`config.mk`:
```
export PLATFORM = ihp-sg13g2
export DESIGN_NAME = u8_lock_rst_seq
export DESIGN_NICKNAME = d
export VERILOG_FILES = /design/src/rtl/u8_rst_pkg.sv /design/src/rtl/u8_sync_ff.sv /design/src/rtl/u8_lock_rst_seq.sv
export SDC_FILE = /design/constraint.sdc
export NUM_CORES = 1
export LEC_CHECK = 0
export BUFFER_PORTS_ARGS = -buffer_cell sg13g2_buf_1
export CORE_MARGIN = 22
export CORE_UTILIZATION = 59
export CTS_CLUSTER_DIAMETER = 100
export CTS_CLUSTER_SIZE = 5
export DETAILED_ROUTE_END_ITERATION = 6
export GPL_TIMING_DRIVEN = 1
export PLACE_DENSITY = 0.78
export SLEW_MARGIN = 0
export SYNTH_ARGS = -nofsm -noshare
export SYNTH_HDL_FRONTEND = slang
export SYNTH_SLANG_ARGS = --single-unit
```
`constraint.sdc`:
```
create_clock -name CLK0 -period 1.32 [get_ports CLK0]
set_input_delay 0.198 -clock CLK0 [delete_from_list [all_inputs] [get_ports CLK0]]
set_output_delay 0.198 -clock CLK0 [all_outputs]
set_load 0.005 [all_outputs]
```
`src/rtl/u8_rst_pkg.sv`:
```
// ============================================================================
// Module      : u8_rst_pkg
// Description : Shared types, defaults and width helper for the u8 lock-
//               qualified reset sequencer.
// Revision    : 1.0 - initial release
// ============================================================================
`default_nettype none

package u8_rst_pkg;

    typedef enum logic [1:0] {
        ST_WAIT_LOCK = 2'd0,
        ST_STABLE    = 2'd1,
        ST_HOLD      = 2'd2,
        ST_RUN       = 2'd3
    } state_e;

    localparam int c_DEF_SYNC_STAGES        = 2;
    localparam int c_DEF_LOCK_STABLE_CYCLES = 1024;
    localparam int c_DEF_RST_HOLD_CYCLES    = 16;
    localparam int c_DEF_LOSS_CNT_W         = 8;
    localparam int c_DEF_TIMEOUT_CYCLES     = 65536;

    // Bits needed to hold values 0..max_val inclusive, never less than one.
    function automatic int cnt_w(input int max_val);
        int w;
        w = $clog2(max_val + 1);
        return (w < 1) ? 1 : w;
    endfunction

endpackage

`default_nettype wire

```
`src/rtl/u8_sync_ff.sv`:
```
// ============================================================================
// Module      : u8_sync_ff
// Description : STAGES-deep single-bit synchroniser with synchronous reset.
// Revision    : 1.0 - initial release
// ============================================================================
`default_nettype none

module u8_sync_ff #(
    parameter int STAGES = 2
) (
    input  logic clk,
    input  logic rst,
    input  logic d,
    output logic q
);

    logic [STAGES-1:0] r_sync;

    always_ff @(posedge clk) begin
        if (rst) begin
            r_sync <= '0;
        end else begin
            r_sync <= {r_sync[STAGES-2:0], d};
        end
    end

    assign q = r_sync[STAGES-1];

endmodule

`default_nettype wire

```
`src/rtl/u8_lock_rst_seq.sv`:
```
// ============================================================================
// Module      : u8_lock_rst_seq
// Description : Qualifies the FCCC LOCK flag and sequences SYS_RST for the
//               fabric on CLK0; counts lock losses seen in RUN.
//               Optional lock watchdog enabled by macro U8_LOCK_TIMEOUT_EN.
// Revision    : 1.0 - initial release
// ============================================================================
`default_nettype none

module u8_lock_rst_seq
    import u8_rst_pkg::*;
#(
    parameter int SYNC_STAGES        = c_DEF_SYNC_STAGES,
    parameter int LOCK_STABLE_CYCLES = c_DEF_LOCK_STABLE_CYCLES,
    parameter int RST_HOLD_CYCLES    = c_DEF_RST_HOLD_CYCLES,
`ifdef U8_LOCK_TIMEOUT_EN
    parameter int TIMEOUT_CYCLES     = c_DEF_TIMEOUT_CYCLES,
`endif
    parameter int LOSS_CNT_W         = c_DEF_LOSS_CNT_W
) (
    input  logic                  CLK0,
    input  logic                  RESET,
    input  logic                  LOCK,
    output logic                  SYS_RST,
    output logic                  READY,
    output logic [LOSS_CNT_W-1:0] LOSS_CNT
`ifdef U8_LOCK_TIMEOUT_EN
    ,
    output logic                  LOCK_TIMEOUT
`endif
);

    localparam logic [1:0] c_WAIT_LOCK = ST_WAIT_LOCK;
    localparam logic [1:0] c_STABLE    = ST_STABLE;
    localparam logic [1:0] c_HOLD      = ST_HOLD;
    localparam logic [1:0] c_RUN       = ST_RUN;

    localparam int c_STAB_W = cnt_w(LOCK_STABLE_CYCLES);
    localparam int c_HOLD_W = cnt_w(RST_HOLD_CYCLES);

    localparam logic [c_STAB_W-1:0]   c_STAB_MAX = c_STAB_W'(LOCK_STABLE_CYCLES);
    localparam logic [c_STAB_W-1:0]   c_STAB_ONE = c_STAB_W'(1);
    localparam logic [c_HOLD_W-1:0]   c_HOLD_MAX = c_HOLD_W'(RST_HOLD_CYCLES);
    localparam logic [c_HOLD_W-1:0]   c_HOLD_ONE = c_HOLD_W'(1);
    localparam logic [LOSS_CNT_W-1:0] c_LOSS_ONE = LOSS_CNT_W'(1);

    logic                  w_lock_s;
    logic [1:0]            r_state;
    logic [1:0]            w_state_nx;
    logic [c_STAB_W-1:0]   r_stab_cnt;
    logic [c_STAB_W-1:0]   w_stab_nx;
    logic [c_HOLD_W-1:0]   r_hold_cnt;
    logic [c_HOLD_W-1:0]   w_hold_nx;
    logic [LOSS_CNT_W-1:0] r_loss_cnt;
    logic [LOSS_CNT_W-1:0] w_loss_nx;
    logic                  r_sys_rst;
    logic                  r_ready;

    u8_sync_ff #(
        .STAGES (SYNC_STAGES)
    ) u_lock_sync (
        .clk (CLK0),
        .rst (RESET),
        .d   (LOCK),
        .q   (w_lock_s)
    );

    always_comb begin
        w_state_nx = r_state;
        w_stab_nx  = r_stab_cnt;
        w_hold_nx  = r_hold_cnt;
        w_loss_nx  = r_loss_cnt;
        case (r_state)
            c_WAIT_LOCK: begin
                if (w_lock_s) begin
                    w_state_nx = c_STABLE;
                    w_stab_nx  = c_STAB_ONE;
                end
            end
            c_STABLE: begin
                if (!w_lock_s) begin
                    w_state_nx = c_WAIT_LOCK;
                    w_stab_nx  = '0;
                end else if (r_stab_cnt == c_STAB_MAX) begin
                    w_state_nx = c_HOLD;
                    w_stab_nx  = '0;
                    w_hold_nx  = c_HOLD_ONE;
                end else begin
                    w_stab_nx  = r_stab_cnt + c_STAB_ONE;
                end
            end
            c_HOLD: begin
                if (!w_lock_s) begin
                    w_state_nx = c_WAIT_LOCK;
                    w_hold_nx  = '0;
                end else if (r_hold_cnt == c_HOLD_MAX) begin
                    w_state_nx = c_RUN;
                    w_hold_nx  = '0;
                end else begin
                    w_hold_nx  = r_hold_cnt + c_HOLD_ONE;
                end
            end
            c_RUN: begin
                if (!w_lock_s) begin
                    w_state_nx = c_WAIT_LOCK;
                    if (r_loss_cnt != '1) begin
                        w_loss_nx = r_loss_cnt + c_LOSS_ONE;
                    end
                end
            end
            default: begin
                w_state_nx = c_WAIT_LOCK;
                w_stab_nx  = '0;
                w_hold_nx  = '0;
            end
        endcase
    end

    // Outputs decode the next state so they change on the same edge as the FSM.
    always_ff @(posedge CLK0) begin
        if (RESET) begin
            r_state    <= c_WAIT_LOCK;
            r_stab_cnt <= '0;
            r_hold_cnt <= '0;
            r_loss_cnt <= '0;
            r_sys_rst  <= 1'b1;
            r_ready    <= 1'b0;
        end else begin
            r_state    <= w_state_nx;
            r_stab_cnt <= w_stab_nx;
            r_hold_cnt <= w_hold_nx;
            r_loss_cnt <= w_loss_nx;
            r_sys_rst  <= (w_state_nx != c_RUN);
            r_ready    <= (w_state_nx == c_RUN);
        end
    end

    assign SYS_RST  = r_sys_rst;
    assign READY    = r_ready;
    assign LOSS_CNT = r_loss_cnt;

`ifdef U8_LOCK_TIMEOUT_EN
    localparam int c_WD_W = cnt_w(TIMEOUT_CYCLES);
    localparam logic [c_WD_W-1:0] c_WD_MAX  = c_WD_W'(TIMEOUT_CYCLES);
    localparam logic [c_WD_W-1:0] c_WD_LAST = c_WD_W'(TIMEOUT_CYCLES - 1);
    localparam logic [c_WD_W-1:0] c_WD_ONE  = c_WD_W'(1);

    logic [c_WD_W-1:0] r_wd_cnt;
    logic              r_lock_timeout;

    // Watchdog saturates at the limit; the flag stays set until RESET.
    always_ff @(posedge CLK0) begin
        if (RESET) begin
            r_wd_cnt       <= '0;
            r_lock_timeout <= 1'b0;
        end else if (r_state == c_RUN) begin
            r_wd_cnt <= '0;
        end else if (r_wd_cnt != c_WD_MAX) begin
            r_wd_cnt <= r_wd_cnt + c_WD_ONE;
            if (r_wd_cnt == c_WD_LAST) begin
                r_lock_timeout <= 1'b1;
            end
        end
    end

    assign LOCK_TIMEOUT = r_lock_timeout;
`endif

endmodule

`default_nettype wire

```
==> run summary, run 1 <==
* 1.167 ns — shortest period the worst path allows
* buf_4 — buffer type at the clock tree root
* 0 — number of diodes
* 27 — Unique masters post-synth
* 192 — Mapped Cells
* 129 — Initial DRC Count
* 85.75% — Relative slew margins
* 61.75% — starting utilization of the core area
* 88.39% — post-route clock period utilization
* 19.31 um — average wire length per cell after detail routing
* 71.1% — sequential group share of total power
* 3 — maximum level of the CTS H-tree
* 1.735 mW — overall power after layout
* 0 — hold buffer count at cts
* 2985 um^2 — post-synthesis instance area
* flop — kind of launch point of the worst setup path
* 0 — number of setup violations in the final report
* 0.22 ns — clock latency on the worst-skew pair
* 2 — maximum number of buffers from clock root to sink
* 0.4719 — placer congestion estimate
* 246 — number of nets at the end of the flow
* 0 — Well Taps
* 13 — number of top-level pins
* primary input to flop — worst hold path class
* flop to flop — start-to-end type of the worst setup path
* 30 — number of flip-flops and latches in the synthesized netlist
* 0 — final hold violation count
* dfrbpq_1 — library cell with the highest instance count after synthesis
* 0 — antenna violations before repair
* 1.40 ns — required time at the endpoint of the critical path
* 1439 — via count
* 2.4% — Combinational Power Share
* nand4_1, nor4_2, a21o_1, a21oi_1 — cells along the critical path
* 6 — worst-path fanout max
* 49.24% — share of the synthesized area in the top cell type
* 30 x dfrbpq_1, 20 x a21oi_1, 19 x nor2_1 — most used standard cells in the synthesized netlist
* nor4_2 — Critical Path Slowest Stage Cell
* 4.025 mV — largest vdd supply drop
* 1404 — vias in the first global route
* 103.7 nW — leakage power of the design
* 0.04 ns — clock-pin slew on the worst setup and hold paths
* 4834 um^2 — core region area
* 9 — CTS buffer count
* flop — endpoint class of the critical path
* 12 — Port Buffers
* 0 — max capacitance violation total
* 511.5 nW/um^2 — PwrDens
* 0.3572 ns — slew at the pin with the worst max-slew slack
* 15.55 um^2 — synthesized area per cell
* dfrbpq_1 — most used flip-flop cell after synthesis
* 13.68% — area growth from synthesis to layout
* 0 — worst path buffer plus inverter count
* 0 — global route total overflow
* 1 — number of warnings issued by yosys
* built — TritonCTS clock tree
* 1.25 ns — arrival time of data at the critical path endpoint
* dfrbpq_1 — cell accounting for the most synthesized area
* 18 — number of standard-cell rows in the floorplan
* 857.1 MHz — Fmax achieved
* 9 — maximum number of pins on one net before global-route repair
* 0 ns — TNS Setup
* 4692 um — aggregate routed wire length
* 115.1 um — Die Y
* 0 — pins over their slew limit
* 0 — remaining design rule violation count
* 0.28 ns — delay of the slowest cell on the worst path
* 7776 um — wire length of the first global-routing pass
* 13.89% — Switching Fraction
* 49.24% — sequential-to-total area share from yosys stat
* 5.591% — GRT Util Overall
* dfrbpq_1 49%, a21oi_1 6.1%, nor2_1 4.6% — synth top area cells
* 0 — Antenna Nets Post-Route
* 115.1 um — DIE WIDTH
* 26.5% — clock share of power
* no — unrepaired setup endpoints after global routing
* 13250 um^2 — die area
* 1.494 mW — cell internal pwr
* 0 — pins over their fanout limit
* 30 — clk sink count
* 3616 um — DP HPWL
* 4.115% — layout cell share with drive strength beyond 1
* simple AND/OR/NAND/NOR gates — kind of cell adding the most delay to the critical path
* 0 — number of buffers inserted to repair setup after CTS
* 0 — CTS-repair resized insts
* finished clean — run status
* 4 — TritonRoute pass-1 iters
* 241.0 uW — switching power of the nets
* 0.003590 ns — final clock skew
* 5.922 — average via count per standard cell
## cell families after synthesis
kind of cell	share of synthesized area, %
AOI/OAI and AO/OA	12.46
xor gates and xnor gates	2.918
buffers and inverters	5.046
DFF	49.24
muxes	1.216
other	0.2432
and+or+nand+nor	28.88
## sequential cells by signal, indices dropped and copies added, names as in the netlist
signal and count:
r_stab_cnt 11, LOSS_CNT 8, r_hold_cnt 5, r_state 2, u_lock_sync.r_sync 2, READY 1, SYS_RST 1
## metal layers
layer   vias up  track usage [%]  wire, um
Metal1      767                -         -
Metal2      631            14.83      2543
Metal3       41            8.366      1993
Metal4        0                0       155
Metal5        -                0         0
## path summary, 6_finish.rpt
check                         from                    end  slack (ns)  cells after the start
min                           LOCK  u_lock_sync.r_sync[0]        0.12                      2
min reg2reg  u_lock_sync.r_sync[0]  u_lock_sync.r_sync[1]        0.28                      1
max                  r_stab_cnt[0]          r_stab_cnt[8]        0.15                      4
max reg2reg          r_stab_cnt[0]          r_stab_cnt[8]        0.15                      4
## final cells by class
class,instances,area (um^2)
Clock buffer,9,130.6
Clock inverter,2,10.89
Fill cell,232,1441
Inverter,14,76.20
Multi-Input combinational cell,140,1357
Sequential cell,30,1470
Tie cell,30,217.7
Timing Repair Buffer,18,130.6
## through the flow
stage	cell area (um^2)	utilization, %	hold WS, ns	worst slack, ns	cells
after CTS	3393	70.20	0.1142	0.1701	243
final	3393	70.20	0.1210	0.1533	243
after global placement	3251	67.27	0.2478	0.2137	232
after floorplan	3195	-	0.2464	0.3175	221
after global routing	3393	70.20	0.09287	0.08042	243
after detailed placement	3251	67.27	0.2515	0.1766	232
## cells in the final DEF, fill, tap and decap left out
| cell | count |
|---|---|
| mux2_1 | 2 |
| or2_1 | 2 |
| or3_1 | 3 |
| buf_4 | 9 |
| buf_1 | 18 |
| inv_1 | 16 |
| nand3b_1 | 4 |
| nor3_1 | 11 |
| nor2b_1 | 9 |
| a21o_1 | 2 |
| o21ai_1 | 13 |
| nor2_1 | 19 |
| a22oi_1 | 3 |
| and2_1 | 9 |
| a221oi_1 | 1 |
| nand4_1 | 5 |
| xnor2_1 | 6 |
| tiehi | 30 |
| and4_1 | 2 |
| dfrbpq_1 | 30 |
| a21oi_1 | 20 |
| nor4_2 | 1 |
| nand2b_1 | 5 |
| nand3_1 | 8 |
| nand2_1 | 9 |
| nor4_1 | 6 |
## power by group through the flow
| stage | Sequential [mW] | Clock [mW] | Combinational (mW) |
|---|---|---|---|
| finish | 1.23 | 0.460 | 0.0423 |
| global route | 1.23 | 0.520 | 0.0481 |
| CTS | 1.23 | 0.476 | 0.0406 |
| detailed placement | 1.25 | 0 | 0.0404 |
| global placement | 1.25 | 0 | 0.0400 |
| floorplan | 1.24 | 0 | 0.0337 |
Power figures use the tool's default switching activity.
==> run 2: changes to the inputs <==
Settings changed: CORE_MARGIN 22 to not set, CORE_UTILIZATION 59 to 40, PLACE_DENSITY 0.78 to 0.55.
==> run 2 against run 1 <==
- sequential power is essentially flat
- total power grew 0.59%
- clock skew is essentially flat
- count of clock-buffer cells in the layout is the same
- global-route usage shrank 0.50 points
- die area grew 11%
- largest cell class unchanged
==> run summary, run 2 (synthesis gave the netlist of run 1 again) <==
* finished clean — run status
* 1.746 mW — overall power after layout
* o21ai_1 — cell occurring most often along the worst timing path
* 22 — number of standard-cell rows in the floorplan
* 0 — remaining design rule violation count
* 238.6 nW — leakage power of the design
* 30 — clk sink count
* 0 — CTS-repair resized insts
* 19.94 um — average wire length per cell after detail routing
* buf_4 — buffer type at the clock tree root
* 8179 um — wire length of the first global-routing pass
* 0 — pins over their fanout limit
* 4 — TritonRoute pass-1 iters
* r_stab_cnt — largest register by flop count
* 0 — hold buffer count at cts
* 9 — CTS buffer count
* 0 ns — TNS Setup
* 3 — maximum level of the CTS H-tree
* 1423 — vias in the first global route
* 0.003194 ns — final clock skew
* 1414 — via count
* 1.175 ns — shortest period the worst path allows
* 13 — number of top-level pins
* 0.4641 — placer congestion estimate
* 14730 um^2 — die area
* primary input to flop — worst hold path class
* 0.3782 ns — slew at the pin with the worst max-slew slack
* 251.0 uW — switching power of the nets
* 121.4 um — Die Y
* 0 — number of setup violations in the final report
* 121.4 um — DIE WIDTH
* 47 — Initial DRC Count
* built — TritonCTS clock tree
* 1.42 ns — required time at the endpoint of the critical path
* 0 — number of buffers inserted to repair setup after CTS
* 49 um — wire length on Metal4
* no — unrepaired setup endpoints after global routing
* 88.98% — post-route clock period utilization
* 0.25 ns — delay of the slowest cell on the worst path
* 1.494 mW — cell internal pwr
* 0 — antenna violations before repair
* 14.47% — area growth from synthesis to layout
* 0 — pins over their slew limit
* flop — endpoint class of the critical path
* 249 — number of nets at the end of the flow
* 41.77% — starting utilization of the core area
* flop to flop — start-to-end type of the worst setup path
* 14.38% — Switching Fraction
* 7145 um^2 — core region area
* 4906 um — aggregate routed wire length
* 5.748 — average via count per standard cell
* 26.9% — clock share of power
* 0 — final hold violation count
* 0.04 ns — clock-pin slew on the worst setup and hold paths
* 0 — global route total overflow
* 0 — Well Taps
* 6 — worst-path fanout max
* 1.27 ns — arrival time of data at the critical path endpoint
* 3275 um^2 — cell area reported after detailed placement
* 3417 um^2 — final design area excluding fillers
* 30 x dfrbpq_1, 30 x tiehi, 20 x a21oi_1, 20 x buf_1, 19 x nor2_1 — highest-count cells in the layout ignoring fill and taps
* 2.4% — Combinational Power Share
* 3.535 mV — largest vdd supply drop
* Metal2 — most utilized layer in the global route result
* 12 — Port Buffers
* 0 — Antenna Nets Post-Route
* 0.22 ns — clock latency on the worst-skew pair
* 5.092% — GRT Util Overall
* 0 — max capacitance violation total
* nor4_1 — Critical Path Slowest Stage Cell
* flop — kind of launch point of the worst setup path
* 0% — grt Metal4 use
* 3698 um — DP HPWL
* 84.92% — Relative slew margins
* 8.709% — Metal3 capacity usage during global routing
* 2260 um — length of routed Metal3 wiring
* 12.02% — Metal2 layer usage reported by global route
* 0 — number of diodes
* 70.7% — sequential group share of total power
* 510.9 nW/um^2 — PwrDens
* 9 — maximum number of pins on one net before global-route repair
* nor4_1, nand4_1, o21ai_1, o21ai_1 — cells along the critical path
* 11 — Largest register FFs
* 47.82% — Finished Core Util
* 4.472% — layout cell share with drive strength beyond 1
* 2596 um — Metal2 routed wirelength after detailed routing
* 851.4 MHz — Fmax achieved
* 2 — maximum number of buffers from clock root to sink
run 2: worst max-delay path, delay by kind of cell (launching register included):
family           cells  cell delay (ns)
AND/OR/NAND/NOR      2             0.47
AO/OA/AOI/OAI        2             0.35
flip-flops           1             0.23
run 2: per-stage QoR:
| step | hold WS, ns | cells | setup WS [ns] |
|---|---|---|---|
| after floorplan | 0.2464 | 221 | 0.3175 |
| after global placement | 0.2496 | 235 | 0.1944 |
| after detailed placement | 0.2478 | 235 | 0.1649 |
| after CTS | 0.1109 | 246 | 0.1610 |
| after global routing | 0.1128 | 246 | 0.04762 |
| final | 0.1232 | 246 | 0.1455 |
run 2: area by class of cell:
class,count,area [um^2]
repair buffers,21,154.2
multi-input cells,140,1357
tie cells,30,217.7
fillers,448,3729
clock buffers,9,130.6
inverters,14,76.20
flip-flops and latches,30,1470
clock inverters,2,10.89
run 2: power by group through the flow:
stage                     logic, mW  registers, mW  clock network [mW]
after global placement       0.0404           1.25                   0
after detailed placement     0.0404           1.25                   0
after floorplan              0.0337           1.24                   0
after CTS                    0.0408           1.23               0.494
final                        0.0419           1.23               0.470
after global routing         0.0480           1.23               0.539
run 2: path summary, 6_finish.rpt:
check | from | endpoint | slack, ns | cells after the start
setup reg to reg | r_stab_cnt[6] | r_hold_cnt[1] | 0.15 | 4
hold / removal | LOCK | u_lock_sync.r_sync[0] | 0.12 | 2
setup / recovery | r_stab_cnt[6] | r_hold_cnt[1] | 0.15 | 4
hold reg to reg | u_lock_sync.r_sync[0] | u_lock_sync.r_sync[1] | 0.26 | 1
run 2: per-layer routing:
metal / share of wire, % / up-vias
Metal2: 53 / 636
Metal4: 1.0 / 0
Metal3: 46 / 12
Metal5: 0 / -
Metal1: - / 766
==> run 3: changes to the inputs <==
Settings changed: BUFFER_PORTS_ARGS -buffer_cell sg13g2_buf_1 to -buffer_cell sg13g2_buf_2.
==> run 3 against run 2 <==
- sequential power is essentially flat
- routed wire length down 1.3%
- cell count is the same
- non-clock buffer count is the same
- total power shrank 0.41%
- critical endpoint is now r_hold_cnt[4]
- highest routed layer unchanged
==> run summary, run 3 (synthesis gave the netlist of run 1 again) <==
* finished clean — run status
* 19.68 um — average wire length per cell after detail routing
* 11 — Largest register FFs
* 2095 um — length of routed Metal3 wiring
* 0.1847 ns — post-place setup slack
* 0.003911 ns — final clock skew
* 0.28 ns — delay of the slowest cell on the worst path
* buf_4 — buffer type at the clock tree root
* r_stab_cnt — largest register by flop count
* 0 — worst path buffer plus inverter count
* 1.41 ns — required time at the endpoint of the critical path
* 3444 um^2 — final design area excluding fillers
* 26.6% — clock share of power
* 235.8 nW — leakage power of the design
* 0 — number of diodes
* 249 — number of nets at the end of the flow
* 30 — clk sink count
* 5.063% — GRT Util Overall
* 30 x dfrbpq_1, 30 x tiehi, 20 x a21oi_1 — highest-count cells in the layout ignoring fill and taps
* 118 — Initial DRC Count
* 22 — number of standard-cell rows in the floorplan
* 504.8 nW/um^2 — PwrDens
* 0 — antenna violations before repair
* 71.0% — sequential group share of total power
* 242.7 uW — switching power of the nets
* flop — kind of launch point of the worst setup path
* 13.96% — Switching Fraction
* 0 — number of setup violations in the final report
* 449 — number of fillers in the final layout
* 121.4 um — Die Y
* 9 — maximum number of pins on one net before global-route repair
* 86.02% — Relative slew margins
* 1.23 ns — arrival time of data at the critical path endpoint
* 2 — maximum number of buffers from clock root to sink
* 9.350% — layout cell share with drive strength beyond 1
* 13 — number of top-level pins
* 1454 — vias in the first global route
* 3741 um — DP HPWL
* 3302 um^2 — cell area reported after detailed placement
* 1357 um^2 — area occupied by multi-input gates
* 2.5% — Combinational Power Share
* 3.588 mV — largest vdd supply drop
* 15.38% — area growth from synthesis to layout
* 0 — global route total overflow
* 1.146 ns — shortest period the worst path allows
* 9 — CTS buffer count
* 0 — pins over their fanout limit
* 0 — number of buffers inserted to repair setup after CTS
* nor4_1, nand4_1, o21ai_1, a22oi_1 — cells along the critical path
* 86.82% — post-route clock period utilization
* 83 um — wire length on Metal4
* 14730 um^2 — die area
* 41.77% — starting utilization of the core area
* 0.22 ns — clock latency on the worst-skew pair
* 0 — remaining design rule violation count
* 1.738 mW — overall power after layout
* 0 — Well Taps
* 4 — TritonRoute pass-1 iters
* 0 — Antenna Nets Post-Route
* 0.3507 ns — slew at the pin with the worst max-slew slack
* nor4_1 — Critical Path Slowest Stage Cell
* simple AND/OR/NAND/NOR gates — kind of cell adding the most delay to the critical path
* built — TritonCTS clock tree
* flop — endpoint class of the critical path
* 0 — final hold violation count
* primary input to flop — worst hold path class
* 0 — CTS-repair resized insts
* 1407 — via count
* 12 — Port Buffers
* 1.495 mW — cell internal pwr
* 0 — pins over their slew limit
* 872.6 MHz — Fmax achieved
* 0 — hold buffer count at cts
* no — unrepaired setup endpoints after global routing
* 6 — worst-path fanout max
* 4842 um — aggregate routed wire length
* 0 ns — TNS Setup
* 0.04 ns — clock-pin slew on the worst setup and hold paths
* 7145 um^2 — core region area
* 0 — max capacitance violation total
* 3 — maximum level of the CTS H-tree
* flop to flop — start-to-end type of the worst setup path
* 2663 um — Metal2 routed wirelength after detailed routing
* 1470 um^2 — register area
* 5.720 — average via count per standard cell
* 0.1740 ns — final setup margin
* 0.4645 — placer congestion estimate
* 121.4 um — DIE WIDTH
* 8222 um — wire length of the first global-routing pass
## run 3: metrics by stage
stage / util, % / instances / hold WS, ns
2_1_floorplan: - / 221 / 0.2464
3_3_place_gp: 46.22 / 235 / 0.2511
3_5_place_dp: 46.22 / 235 / 0.2492
4_1_cts: 48.20 / 246 / 0.1222
5_1_grt: 48.20 / 246 / 0.1130
6_report: 48.20 / 246 / 0.1343
## run 3: final cells by class
| cell class | instances | area share, % |
|---|---|---|
| flip-flops and latches | 30 | 42.68 |
| multi-input cells | 140 | 39.41 |
| tie cells | 30 | 6.322 |
| repair buffers | 21 | 5.269 |
| clock buffers | 9 | 3.793 |
| inverters | 14 | 2.213 |
| clock inverters | 2 | 0.3161 |
## run 3: routing by layer
| metal | track usage, % | up-vias | share of wire (%) |
|---|---|---|---|
| Metal5 | 0 | - | 0 |
| Metal4 | 0.06462 | 0 | 1.7 |
| Metal3 | 8.286 | 25 | 43 |
| Metal2 | 12.37 | 617 | 55 |
| Metal1 | - | 765 | - |
## run 3: path summary, 6_finish.rpt
kind	from	end	slack (ns)	cells after the start
min	LOCK	u_lock_sync.r_sync[0]	0.13	2
min reg2reg	u_lock_sync.r_sync[0]	u_lock_sync.r_sync[1]	0.26	1
max reg2reg	r_stab_cnt[6]	r_hold_cnt[4]	0.17	4
max	r_stab_cnt[6]	r_hold_cnt[4]	0.17	4
## run 3: power by group through the flow
stage | clock network (mW) | registers (mW) | logic, mW
after floorplan | 0 | 1.24 | 0.0337
after global placement | 0 | 1.25 | 0.0417
after detailed placement | 0 | 1.25 | 0.0417
after CTS | 0.481 | 1.23 | 0.0419
after global routing | 0.520 | 1.23 | 0.0496
final | 0.462 | 1.23 | 0.0429
